[src/rtl/tpu_pkg.sv]
// Shared definitions for the TPU controller slice.
//   opcode_e      : instruction opcodes
//   state_e       : controller FSM states
//   *Ofs          : instruction field offsets, counted down from the instruction MSB
//   instr_width() : instruction width for a given immediate width
package tpu_pkg;

  typedef enum logic [1:0] {
    OpNop   = 2'b00,
    OpRun   = 2'b01,
    OpLoad  = 2'b10,
    OpStore = 2'b11
  } opcode_e;

  typedef enum logic [1:0] {
    StIdle,
    StFeed,
    StDrain,
    StDone
  } state_e;

  // Header layout, MSB first: opcode(2) sel(1) rsvd(1) row(4) col(4), then imm in the low bits.
  // The header is 12 bits so that col and imm stay disjoint.
  localparam int unsigned OpcodeOfs = 0;
  localparam int unsigned SelOfs    = 2;
  localparam int unsigned RsvdOfs   = 3;
  localparam int unsigned RowOfs    = 4;
  localparam int unsigned ColOfs    = 8;
  localparam int unsigned FieldW    = 4;
  localparam int unsigned HdrW      = 12;

  function automatic int unsigned instr_width(int unsigned data_width);
    return HdrW + data_width;
  endfunction

endpackage

[src/rtl/tpu_controller_if.sv]
// Instruction handshake between an issuer (master) and the controller (slave).
//   instr_valid : instruction present (master -> slave)
//   instruction : encoded instruction (master -> slave)
//   instr_ready : controller can accept this cycle (slave -> master)
interface tpu_controller_if #(
  parameter int unsigned DATA_WIDTH = 8
) ();
  import tpu_pkg::*;

  localparam int unsigned INSTR_W = instr_width(DATA_WIDTH);

  logic               instr_valid;
  logic               instr_ready;
  logic [INSTR_W-1:0] instruction;

  modport master (
    output instr_valid,
    output instruction,
    input  instr_ready
  );

  modport slave (
    input  instr_valid,
    input  instruction,
    output instr_ready
  );

endinterface

[src/rtl/tpu_skew_gen.sv]
// Skewed read-enable generator for an N x N systolic array.
//   counter     : feed counter (1..2N-1 while feeding)
//   read_enable : line i enabled when i < counter <= i+N
//   read_elem   : element index counter-1-i for enabled lines, else 0;
//                 line i at [i*IDX_W +: IDX_W]
module tpu_skew_gen #(
  parameter int unsigned N = 4
) (
  input  logic [$clog2(3*N)-1:0]  counter,
  output logic [N-1:0]            read_enable,
  output logic [N*$clog2(N)-1:0]  read_elem
);

  localparam int unsigned IDX_W = $clog2(N);
  localparam int unsigned CNT_W = $clog2(3*N);

  for (genvar gi = 0; gi < N; gi++) begin : g_line
    logic [IDX_W-1:0] elem_idx;

    assign read_enable[gi] = (counter > CNT_W'(gi)) && (counter <= CNT_W'(gi + N));
    // Only meaningful when enabled, where the difference is 0..N-1.
    assign elem_idx = IDX_W'(counter - CNT_W'(gi + 1));
    assign read_elem[gi*IDX_W +: IDX_W] = read_enable[gi] ? elem_idx : '0;
  end

endmodule

[src/rtl/tpu_controller.sv]
// Instruction sequencer for an N x N systolic array.
//   clk, rst             : clock, synchronous active-high reset
//   ibus                 : instruction handshake (slave side)
//   mem{a,b}_write_enable: LOAD strobes; mem_write_line/elem/data_in carry the target and data
//   mem{a,b}_read_enable : per-line skewed read enables (A and B identical)
//   mem{a,b}_read_elem   : per-line element index
//   array_write_enable   : array compute enable (FEED and DRAIN)
//   array_clear          : accumulator clear, first FEED cycle of a clear-mode RUN
//   array_output_row/col : STORE select, store_valid qualifies it
//   busy, done           : RUN in progress, one-cycle RUN-complete pulse
module tpu_controller
  import tpu_pkg::*;
#(
  parameter int unsigned DATA_WIDTH = 8,
  parameter int unsigned N          = 4
) (
  input  logic                       clk,
  input  logic                       rst,
  tpu_controller_if.slave            ibus,
  output logic                       mema_write_enable,
  output logic                       memb_write_enable,
  output logic [$clog2(N)-1:0]       mem_write_line,
  output logic [$clog2(N)-1:0]       mem_write_elem,
  output logic [DATA_WIDTH-1:0]      mem_data_in,
  output logic [N-1:0]               mema_read_enable,
  output logic [N-1:0]               memb_read_enable,
  output logic [N*$clog2(N)-1:0]     mema_read_elem,
  output logic [N*$clog2(N)-1:0]     memb_read_elem,
  output logic                       array_write_enable,
  output logic                       array_clear,
  output logic [$clog2(N)-1:0]       array_output_row,
  output logic [$clog2(N)-1:0]       array_output_col,
  output logic                       store_valid,
  output logic                       busy,
  output logic                       done
);

  localparam int unsigned IDX_W   = $clog2(N);
  localparam int unsigned INSTR_W = instr_width(DATA_WIDTH);
  localparam int unsigned CNT_W   = $clog2(3*N);

  localparam logic [CNT_W-1:0] FeedLast  = CNT_W'(2*N - 1);
  localparam logic [CNT_W-1:0] DrainLast = CNT_W'(3*N - 2);

  state_e           state;
  logic [CNT_W-1:0] counter;

  // Instruction field decode
  opcode_e         op;
  logic            sel;
  logic [FieldW-1:0] row_f;
  logic [FieldW-1:0] col_f;
  logic [DATA_WIDTH-1:0] imm;
  logic            ready;
  logic            accept;
  logic            unused_instr;

  assign op    = opcode_e'(ibus.instruction[INSTR_W-1-OpcodeOfs -: 2]);
  assign sel   = ibus.instruction[INSTR_W-1-SelOfs];
  assign row_f = ibus.instruction[INSTR_W-1-RowOfs -: FieldW];
  assign col_f = ibus.instruction[INSTR_W-1-ColOfs -: FieldW];
  assign imm   = ibus.instruction[DATA_WIDTH-1:0];

  // rsvd and the row/col bits above IDX_W carry no meaning
  assign unused_instr = ^{ibus.instruction[INSTR_W-1-RsvdOfs], row_f, col_f};

  // Held low during reset so nothing is accepted on a reset edge.
  assign ready            = (state == StIdle) && !rst;
  assign ibus.instr_ready = ready;
  assign accept           = ibus.instr_valid && ready;

  // LOAD / STORE act in the accept cycle only.
  always_comb begin
    mema_write_enable = 1'b0;
    memb_write_enable = 1'b0;
    mem_write_line    = '0;
    mem_write_elem    = '0;
    mem_data_in       = '0;
    store_valid       = 1'b0;
    array_output_row  = '0;
    array_output_col  = '0;
    if (accept) begin
      case (op)
        OpLoad: begin
          mema_write_enable = !sel;
          memb_write_enable = sel;
          mem_write_line    = row_f[IDX_W-1:0];
          mem_write_elem    = col_f[IDX_W-1:0];
          mem_data_in       = imm;
        end
        OpStore: begin
          store_valid      = 1'b1;
          array_output_row = row_f[IDX_W-1:0];
          array_output_col = col_f[IDX_W-1:0];
        end
        default: ;
      endcase
    end
  end

  // RUN sequencing: FEED counts 1..2N-1, DRAIN continues 2N..3N-2, DONE is one cycle.
  always_ff @(posedge clk) begin
    if (rst) begin
      state              <= StIdle;
      counter            <= '0;
      array_write_enable <= 1'b0;
      array_clear        <= 1'b0;
      busy               <= 1'b0;
      done               <= 1'b0;
    end else begin
      array_clear <= 1'b0;
      done        <= 1'b0;
      unique case (state)
        StIdle: begin
          if (accept && (op == OpRun)) begin
            state              <= StFeed;
            counter            <= CNT_W'(1);
            array_write_enable <= 1'b1;
            array_clear        <= !sel;
            busy               <= 1'b1;
          end
        end
        StFeed: begin
          counter <= counter + CNT_W'(1);
          if (counter == FeedLast) begin
            state <= StDrain;
          end
        end
        StDrain: begin
          if (counter == DrainLast) begin
            state              <= StDone;
            array_write_enable <= 1'b0;
            done               <= 1'b1;
          end else begin
            counter <= counter + CNT_W'(1);
          end
        end
        StDone: begin
          state   <= StIdle;
          counter <= '0;
          busy    <= 1'b0;
        end
      endcase
    end
  end

  logic [N-1:0]       skew_en;
  logic [N*IDX_W-1:0] skew_elem;
  logic               feeding;

  tpu_skew_gen #(
    .N (N)
  ) u_skew_gen (
    .counter     (counter),
    .read_enable (skew_en),
    .read_elem   (skew_elem)
  );

  assign feeding          = (state == StFeed);
  assign mema_read_enable = feeding ? skew_en : '0;
  assign memb_read_enable = feeding ? skew_en : '0;
  assign mema_read_elem   = feeding ? skew_elem : '0;
  assign memb_read_elem   = feeding ? skew_elem : '0;

endmodule
[src/flat_wrapper.sv]
// flat-port wrapper written by rule: the top's interface ports become plain ports
module tpu_controller_flat import tpu_pkg::*;
#(
  parameter int unsigned DATA_WIDTH = 8,
  parameter int unsigned N          = 4
)
  (clk, rst, mema_write_enable, memb_write_enable, mem_write_line, mem_write_elem, mem_data_in, mema_read_enable, memb_read_enable, mema_read_elem, memb_read_elem, array_write_enable, array_clear, array_output_row, array_output_col, store_valid, busy, done, ibus_instr_valid, ibus_instruction, ibus_instr_ready);
  tpu_controller_if #(.DATA_WIDTH(DATA_WIDTH)) ibus_i ();
  input  logic clk;
  input  logic rst;
  output logic mema_write_enable;
  output logic memb_write_enable;
  output logic [$clog2(N)-1:0] mem_write_line;
  output logic [$clog2(N)-1:0] mem_write_elem;
  output logic [DATA_WIDTH-1:0] mem_data_in;
  output logic [N-1:0] mema_read_enable;
  output logic [N-1:0] memb_read_enable;
  output logic [N*$clog2(N)-1:0] mema_read_elem;
  output logic [N*$clog2(N)-1:0] memb_read_elem;
  output logic array_write_enable;
  output logic array_clear;
  output logic [$clog2(N)-1:0] array_output_row;
  output logic [$clog2(N)-1:0] array_output_col;
  output logic store_valid;
  output logic busy;
  output logic done;
  input wire logic [$bits(ibus_i.instr_valid)-1:0] ibus_instr_valid;
  input wire logic [$bits(ibus_i.instruction)-1:0] ibus_instruction;
  output wire logic [$bits(ibus_i.instr_ready)-1:0] ibus_instr_ready;
  assign ibus_i.instr_valid = ibus_instr_valid;
  assign ibus_i.instruction = ibus_instruction;
  assign ibus_instr_ready = ibus_i.instr_ready;
  tpu_controller #(.DATA_WIDTH(DATA_WIDTH), .N(N)) u_core (.clk(clk), .rst(rst), .ibus(ibus_i), .mema_write_enable(mema_write_enable), .memb_write_enable(memb_write_enable), .mem_write_line(mem_write_line), .mem_write_elem(mem_write_elem), .mem_data_in(mem_data_in), .mema_read_enable(mema_read_enable), .memb_read_enable(memb_read_enable), .mema_read_elem(mema_read_elem), .memb_read_elem(memb_read_elem), .array_write_enable(array_write_enable), .array_clear(array_clear), .array_output_row(array_output_row), .array_output_col(array_output_col), .store_valid(store_valid), .busy(busy), .done(done));
endmodule
[config.mk]
export PLATFORM = asap7
export DESIGN_NAME = tpu_controller_flat
export DESIGN_NICKNAME = d
export VERILOG_FILES = /design/src/rtl/tpu_pkg.sv /design/src/rtl/tpu_controller_if.sv /design/src/rtl/tpu_skew_gen.sv /design/src/rtl/tpu_controller.sv /design/src/flat_wrapper.sv
export SDC_FILE = /design/constraint.sdc
export NUM_CORES = 1
export LEC_CHECK = 0
export BUFFER_PORTS_ARGS = -buffer_cell BUFx2_ASAP7_75t_R
export CAP_MARGIN = 20
export CORE_UTILIZATION = 36
export CORNER = BC
export CTS_BUF_LIST = BUFx2_ASAP7_75t_R
export CTS_CLUSTER_DIAMETER = 20
export CTS_CLUSTER_SIZE = 20
export DETAILED_ROUTE_END_ITERATION = 10
export PLACE_DENSITY_LB_ADDON = 0.05
export SYNTH_ARGS = -nofsm -noshare
export SYNTH_HDL_FRONTEND = slang
export SYNTH_SLANG_ARGS = --single-unit
[constraint.sdc]
# times in ps, capacitances in fF
create_clock -name clk -period 440 [get_ports clk]
set_input_delay 0 -clock clk [delete_from_list [all_inputs] [get_ports clk]]
set_output_delay 0 -clock clk [all_outputs]
set_load 5 [all_outputs]
==> impl_metrics.json, run 1 <==
{
  "cts.sinks": 10,
  "synth_comb_area_leader": "simple AND/OR/NAND/NOR gates",
  "dp_slack_ps": 248.9,
  "p_per_area_nw_per_um2": 4366,
  "drive_above_1_share": 0.6914,
  "rsz0062_at_grt": "false",
  "tightest_slew_ps": 76.79,
  "fillers": 220,
  "whs_endpoint": "u_core.done",
  "worst_setup_hold_path_clk_slew_ps": 14,
  "drc": 0,
  "antenna_cells": 0,
  "htreeDepth": 1,
  "die_w_um": 8.147,
  "slowest_delay_ps": 67,
  "p_seq_frac": 0.472,
  "gp_congestion": 0.5000,
  "post-dp-hpwl_um": 267.6,
  "post-synth-top-area-cell": "DFFHQNx1",
  "setup_ws_ps": 214.7,
  "grt-ovfl-total": 0,
  "pwr-share-clk": 0.252,
  "core_um2": 36.25,
  "path_class": "reg -> out",
  "fin_tns_setup_ps": 0,
  "cap_violations": 0,
  "io_buffers": 65,
  "syn2layout_area_growth_pct": 35.69,
  "synth_xor_area_frac": 0.04716,
  "m4WireLength_um": 26,
  "critPathRequiredTime_ps": 440,
  "ys_seq_elements": 10,
  "vias": 1236,
  "power_frac_comb": 0.276,
  "wl_per_cell_um": 1.447,
  "outcome": "finished clean",
  "crit_path_top_delay_cell": "DFFHQNx1",
  "cts_tree": "built",
  "avgSynthCellArea_um2": 0.1106,
  "clk_latency_ps": 29,
  "hold_viol_final": 0,
  "totalWireLength_um": 317,
  "cp-end-kind": "output pin",
  "grt_max_degree": 13,
  "setup_viol": 0,
  "drtAntennaViolNets": 0,
  "period_needed_ps": 225.3,
  "post-route-period-util": 0.5120,
  "die-area_um2": 66.37,
  "cts_buffers": 3,
  "yosysTopAreaCellShare": 0.2144,
  "viasPerCell": 5.644,
  "fin_skew_ps": 1.715,
  "intPower_uw": 56.17,
  "slew-limit-headroom": 0.7600,
  "hold_start": "rst",
  "synthesis.area_um2": 13.60,
  "yosys_warnings": 1,
  "synthTopCellsByArea": "DFFHQNx1, AND2x2, AND2x4, BUFx2, OA21x2",
  "r2r_setup_slack_ps": 259,
  "p_sw_frac": 0.3029,
  "vdd_drop_max_mv": 1.273,
  "die_h_um": 8.147,
  "fmax_ghz": 4.439,
  "power.leakage_uw": 0.01332,
  "syn-num-nets": 146,
  "ctsLongestPathBuffers": 2,
  "cts_setup_buffers": 0,
  "start_kind": "flop",
  "hold_depth": 4,
  "reg2reg_depth": 4,
  "m3_length_um": 149,
  "p_sw_uw": 24.41,
  "rr_endpoint": "u_core.counter[1]",
  "track_usage": 0.05983,
  "grt_pass1_vias": 1242,
  "worst-endpoint-arrival_ps": 225,
  "synth_fa_ha_area_frac": 0,
  "syn_inst": 123,
  "ys_seq_area_frac": 0.2144,
  "drt_iter0_markers": 37,
  "hp-class": "in -> reg",
  "grt_pass1_wl_um": 510,
  "finalNetCount": 200,
  "cts_root_buf": "BUFx2",
  "dr.pass1.iters": 2,
  "wl_m2_um": 103,
  "crit_chain": "AND4x2, AND3x2, AND2x2, BUFx2",
  "start_util": 0.3753,
  "synth-simple-area-share": 0.4169,
  "std_cell_rows": 22,
  "fin_total_pwr_uw": 80.60,
  "num_io_pins": 71,
  "yosysUniqueCellTypes": 25,
  "synth_compound_area_frac": 0.1490,
  "cp_max_fo": 12,
  "r2r_start": "u_core.state[0]",
  "routed.top_layer": "M5",
  "slew_viol_final": 0
}
[synth_stat cells]
cell type  count
AO32x1         3
INVx2          1
AND2x4        10
DFFHQNx1      10
XNOR2x2        1
NAND2x2        1
INVx1         14
NAND2x1        1
XOR2x2         3
OAI21x1        1
NOR2x1         5
OA21x2         8
BUFx6f         3
AND3x2         2
OR3x1          2
AND3x1         7
AO21x2         1
OA211x2        4
BUFx2         17
AND4x1         6
OR5x1          2
AO21x1         2
OR4x1          1
AND2x2        17
AND4x2         1
[placed cells by master (no fill, tap or decap), drive strengths merged]
master  instances
OA21            8
OA211           4
NAND2           2
XNOR2           1
AND2           27
DFFHQN         10
XOR2            3
AO21            3
OR3             2
BUF            72
AND3            9
OAI21           1
OR5             2
NOR2            5
AO32            3
INV            15
AND4            7
OR4             1
[flip-flops by register name, indices dropped and copies added, names as in the netlist]
signal	cells
u_core.array_clear	1
u_core.busy	1
u_core.done	1
u_core.array_write_enable	1
u_core.counter	4
u_core.state	2
[layer usage]
layer  vias to the layer above  global-route usage
M5                           0             0.03964
M3                          85              0.1261
M1                         500                   -
M2                         594             0.09817
M7                           -                   0
M4                          57             0.02972
M6                           0                   0
[worst max-delay path by stage]
| stage | from | end | slack (ps) | cells after the start |
|---|---|---|---|---|
| 5_1_grt | u_core.state[0] | mema_write_enable | 209 | 4 |
| 4_1_cts | u_core.state[0] | mema_write_enable | 216 | 4 |
| 3_5_place_dp | u_core.state[0] | mema_write_enable | 249 | 4 |
| 6_report | u_core.state[0] | mema_write_enable | 215 | 4 |
| 3_3_place_gp | u_core.state[0] | mema_write_enable | 249 | 4 |
| 2_1_floorplan | u_core.counter[2] | memb_read_elem[3] | 271 | 5 |
[cell type report]
class	count	area, µm²	share of cell area
Timing Repair Buffer	69	5.030	0.2725
Multi-Input combinational cell	78	8.340	0.4518
Clock buffer	3	0.2187	0.01185
Inverter	15	0.6707	0.03633
Tap cell	44	1.283	0.06951
Sequential cell	10	2.916	0.1580
[cell families after synthesis]
family                    Yosys count
and+or+nand+nor                    55
xor gates and xnor gates            4
DFF                                10
buffers and inverters              35
AOI/OAI and AO/OA                  19
[stage by stage]
stage | cell area, µm² | std cells | utilization | hold WS, ps
after global placement | 17.95 | 212 | 0.4952 | 15.28
after floorplan | 13.60 | 123 | - | -3.600
after detailed placement | 17.95 | 212 | 0.4952 | 15.55
after global routing | 18.46 | 219 | 0.5093 | 5.810
final | 18.46 | 219 | 0.5093 | 5.895
after CTS | 18.46 | 219 | 0.5093 | 5.770
[power groups by stage]
stage	logic [µW]	registers (µW)	clock network, µW
2_1_floorplan	16.7	37.6	0
5_1_grt	23.3	38.2	21.7
6_report	22.2	38.1	20.3
3_3_place_gp	21.3	39.2	0
3_5_place_dp	21.6	39.2	0
4_1_cts	22.4	38.1	20.5
[repair_timing]
action / in CTS / in global routing
hold buffers: 4 / 0
endpoints found under the hold margin: 3 / 0
setup endpoints to repair: 0 / 0
resized for setup: 0 / 0
[worst max-delay path: cells and delay by family (launching register included)]
family | cells | cell delay, ps
buf+inv | 1 | 19
flops | 1 | 67
simple gates | 3 | 105
Note: power is estimated with default switching activity, not from simulation.
==> run 2, diff against run 1 <==
==> constraint.sdc (replaced) <==
# times in ps, capacitances in fF
create_clock -name clk -period 210 [get_ports clk]
set_input_delay 0 -clock clk [delete_from_list [all_inputs] [get_ports clk]]
set_output_delay 0 -clock clk [all_outputs]
set_load 5 [all_outputs]
==> run 2 against run 1 <==
Compared with the run above: hold slack improved by 0.12 ps; setup slack worse by 210 ps; critical path depth unchanged; cell count grew 1.8%; die area is the same; critical endpoint is now memb_write_enable; global-route usage about the same.
==> impl_metrics.json, run 2 (synthesized netlist as in run 1, its figures left out) <==
{
  "outcome": "finished clean",
  "grt_max_degree": 13,
  "drtAntennaViolNets": 0,
  "final_common_cell": "BUFx2",
  "cts_setup_buffers": 0,
  "core_um2": 36.25,
  "hp-class": "in -> reg",
  "slew_viol_final": 0,
  "largest_reg_flops": 4,
  "htreeDepth": 1,
  "wl_per_cell_um": 1.430,
  "cts_root_buf": "BUFx2",
  "num_io_pins": 71,
  "die_h_um": 8.147,
  "cap_violations": 0,
  "period_needed_ps": 204.3,
  "drc": 0,
  "gp_congestion": 0.5017,
  "syn2layout_area_growth_pct": 38.37,
  "grt_util_m3": 0.1247,
  "path_class": "reg -> out",
  "fin_total_pwr_uw": 170.4,
  "viasPerCell": 5.668,
  "die_w_um": 8.147,
  "critPathRequiredTime_ps": 210,
  "antenna_cells": 0,
  "worst_setup_hold_path_clk_slew_ps": 14,
  "grt_pass1_wl_um": 509,
  "dr.pass1.iters": 2,
  "worst-endpoint-arrival_ps": 204,
  "m4_usage": 0.03220,
  "cts_buffers": 3,
  "cts.sinks": 10,
  "use_m2": 0.09778,
  "slew-limit-headroom": 0.8446,
  "p_per_area_nw_per_um2": 9054,
  "final_cell_mix": "BUFx2, AND2x2, INVx1",
  "post-route-period-util": 0.9729,
  "drt_iter0_markers": 41,
  "reg.largest.list": "u_core.counter x4, u_core.state x2",
  "cts_tree": "built",
  "totalWireLength_um": 319,
  "setup_viol": 0,
  "hold_viol_final": 0,
  "placedCellCount": 216,
  "fin_skew_ps": 1.560,
  "vdd_drop_max_mv": 2.096,
  "track_usage": 0.05974,
  "fmax_ghz": 4.895,
  "io_buffers": 65,
  "power.leakage_uw": 0.01393,
  "clk_latency_ps": 29,
  "drive_above_1_share": 0.7039,
  "grt-ovfl-total": 0,
  "die-area_um2": 66.37,
  "std_cell_rows": 22,
  "grt_pass1_vias": 1263,
  "post-dp-hpwl_um": 272.4,
  "tightest_slew_ps": 49.73,
  "fin_tns_setup_ps": 0,
  "hold_ws_ps": 6.013,
  "vias": 1264,
  "finalNetCount": 204,
  "regMostFlops": "u_core.counter",
  "cp-end-kind": "output pin",
  "rsz0062_at_grt": "false",
  "start_kind": "flop",
  "ctsLongestPathBuffers": 2,
  "grt_busiest_layer": "M3",
  "final_cells": 223,
  "start_util": 0.3753,
  "cp_max_fo": 12
}
-- run 2: report_power, final --
group          switching (µW)  leakage (µW)  internal [µW]
Combinational            25.9        0.0121           24.6
Clock                    23.4      0.000130           19.2
Sequential               2.35       0.00169           74.9
-- run 2: stage by stage --
| step | setup WS [ps] | instance area (µm²) | util |
|---|---|---|---|
| floorplan | 41.35 | 13.60 | - |
| global placement | 35.85 | 18.30 | 0.5048 |
| detailed placement | 36.12 | 18.30 | 0.5048 |
| CTS | 3.446 | 18.81 | 0.5189 |
| global route | 1.210 | 18.82 | 0.5193 |
| finish | 5.693 | 18.82 | 0.5193 |
-- run 2: worst paths after layout --
check                                                from                        end  slack, ps  cells past startpoint
worst min register to register  u_core.array_write_enable  u_core.array_write_enable         57                      3
worst min-delay path                                  rst                u_core.done          6                      4
worst max-delay path                      u_core.state[1]          memb_write_enable          6                      4
worst max register to register          u_core.counter[2]          u_core.counter[1]         37                      4
-- run 2: layer usage --
metal | routed length (µm) | part of all wire | vias up
M7 | 0 | 0 | -
M6 | 0 | 0 | 0
M5 | 36 | 0.11 | 0
M4 | 31 | 0.097 | 55
M3 | 153 | 0.48 | 91
M2 | 96 | 0.30 | 610
M1 | - | - | 508
-- run 2: cell type report --
type                       count  area [µm²]
fill                         233       17.42
timing repair buffer          73       5.380
tap                           44       1.283
clock buffer                   3      0.2187
sequential                    10       2.931
inverter                      15      0.6707
multi-input combinational     78       8.340
-- run 2: what timing repair did --
action | in CTS | in global routing
gates resized for setup | 0 | 1
hold endpoints to repair | 3 | 0
hold buffers | 4 | 0
setup endpoints to repair | 0 | 10
-- run 2: critical path, stage by stage, from the launching register on --
cell      delay, ps
DFFHQNx1         53
AND4x2           39
AND3x2           41
AND2x2           22
BUFx2            19
==> run 3, diff against run 2 <==
--- a/config.mk
+++ b/config.mk
@@ -14,6 +14,7 @@
 export CTS_CLUSTER_SIZE = 20
 export DETAILED_ROUTE_END_ITERATION = 10
 export PLACE_DENSITY_LB_ADDON = 0.05
+export SETUP_SLACK_MARGIN = 20.0
 export SYNTH_ARGS = -nofsm -noshare
 export SYNTH_HDL_FRONTEND = slang
 export SYNTH_SLANG_ARGS = --single-unit
==> run 3 against run 2 <==
Compared with the run above: die area did not move; sequential share of layout area fell by 0.18 points; sequential cell count did not move; register-to-register slack improved by 3 ps; critical path type unchanged; critical endpoint is now mema_write_enable; core utilization rose by 1.1 points; wire length rose by 2.2%; critical path depth did not move; count of clock-buffer cells in the layout did not move; non-clock buffer count rose by 3.
==> impl_metrics.json, run 3 (synthesized netlist as in run 1, its figures left out) <==
{
  "die_h_um": 8.147,
  "wl_per_cell_um": 1.442,
  "final_common_cell": "BUFx2",
  "cp_max_fo": 12,
  "path_class": "reg -> out",
  "largest_reg_flops": 4,
  "grt_busiest_layer": "M3",
  "cts_buffers": 3,
  "start_kind": "flop",
  "grt_util_m3": 0.1281,
  "drtAntennaViolNets": 0,
  "io_buffers": 65,
  "gp_congestion": 0.5017,
  "fmax_ghz": 5.450,
  "ctsLongestPathBuffers": 2,
  "worst-endpoint-arrival_ps": 183,
  "cts_root_buf": "BUFx2",
  "slew_viol_final": 0,
  "r2r_start": "u_core.state[0]",
  "rsz0062_at_grt": "false",
  "period_needed_ps": 183.5,
  "pwr-share-clk": 0.251,
  "post-route-period-util": 0.8738,
  "cap_violations": 0,
  "cts.sinks": 10,
  "p_seq_frac": 0.449,
  "antenna_cells": 0,
  "drive_above_1_share": 0.7253,
  "htreeDepth": 1,
  "vias": 1262,
  "use_m2": 0.1000,
  "m4_usage": 0.03220,
  "hold_depth": 4,
  "std_cell_rows": 22,
  "utilization": 0.5306,
  "endpoint": "mema_write_enable",
  "outcome": "finished clean",
  "hold_viol_final": 0,
  "intPower_uw": 119.2,
  "die-area_um2": 66.37,
  "critPathRequiredTime_ps": 210,
  "viasPerCell": 5.584,
  "post-dp-hpwl_um": 272.4,
  "finalNetCount": 207,
  "track_usage": 0.06105,
  "num_io_pins": 71,
  "rr_endpoint": "u_core.counter[1]",
  "grt_pass1_vias": 1282,
  "die_w_um": 8.147,
  "r2r_setup_slack_ps": 40,
  "cp-end-kind": "output pin",
  "syn2layout_area_growth_pct": 41.37,
  "p_sw_uw": 52.28,
  "grt_max_degree": 13,
  "final_cell_mix": "BUFx2, AND2x2, INVx1",
  "setup_viol": 0,
  "power_frac_comb": 0.300,
  "startpoint": "u_core.state[1]",
  "start_util": 0.3753,
  "core_um2": 36.25,
  "fin_tns_setup_ps": 0,
  "fin_skew_ps": 1.672,
  "hp-class": "in -> reg",
  "slew-limit-headroom": 0.8476,
  "dr.pass1.iters": 2,
  "drc": 0,
  "worst_setup_hold_path_clk_slew_ps": 14,
  "drt_iter0_markers": 56,
  "reg2reg_depth": 5,
  "tightest_slew_ps": 48.78,
  "p_sw_frac": 0.3047,
  "grt-ovfl-total": 0,
  "p_per_area_nw_per_um2": 8920,
  "vdd_drop_max_mv": 2.106,
  "clk_latency_ps": 29,
  "regMostFlops": "u_core.counter",
  "reg.largest.list": "u_core.counter x4, u_core.state x2",
  "grt_pass1_wl_um": 519,
  "totalWireLength_um": 326,
  "cts_tree": "built",
  "power.leakage_uw": 0.01457
}
run 3: timing repair:
action,4_1_cts,5_1_grt
cloned,0,0
gates resized for setup,4,1
setup buffers,1,2
hold buffers,4,0
endpoints found under the setup margin,26,22
endpoints found under the hold margin,3,0
run 3: power groups by stage:
stage / clock network (µW) / logic [µW] / registers [µW]
5_1_grt: 45.3 / 53.8 / 77.1
2_1_floorplan: 0 / 34.9 / 78.9
4_1_cts: 43.3 / 51.9 / 77.0
3_5_place_dp: 0 / 49.2 / 79.5
3_3_place_gp: 0 / 48.8 / 79.5
6_report: 43.0 / 51.5 / 77.0
run 3: layer usage:
layer,up-vias,wire length (µm)
M1,514,-
M2,608,98
M3,85,158
M4,55,31
M5,0,37
M6,0,0
M7,-,0
run 3: per-stage QoR:
stage | total power (µW) | hold WS, ps | instances | cell area [µm²] | setup slack (ps)
after global routing | 176.2 | 6.272 | 226 | 19.23 | 20.94
after detailed placement | 128.7 | 15.72 | 216 | 18.30 | 36.12
after CTS | 172.1 | 5.818 | 224 | 19.04 | 21.80
after floorplan | 113.8 | -3.600 | 123 | 13.60 | 41.35
final | 171.5 | 5.797 | 226 | 19.23 | 26.51
after global placement | 128.2 | 15.25 | 216 | 18.30 | 35.85
run 3: how the worst min path moves through the flow:
stage                     slack [ps]  start     endpoint
after floorplan                   -4    rst  u_core.done
after global placement            15    rst  u_core.done
after detailed placement          16    rst  u_core.done
after CTS                          6    rst  u_core.done
after global routing               6    rst  u_core.done
final                              6    rst  u_core.done
run 3: critical path: stages, from the launching register on:
cell and delay (ps):
DFFHQNx2 47, AND4x2 35, AND3x4 31, AND2x2 19
BUFx2 19
run 3: area by class of cell:
| class | count | area [µm²] |
|---|---|---|
| clock buffers | 3 | 0.2187 |
| repair buffers | 76 | 5.642 |
| multi-input cells | 78 | 8.456 |
| flip-flops and latches | 10 | 2.960 |
| inverters | 15 | 0.6707 |
| fillers | 235 | 17.01 |
| well taps | 44 | 1.283 |
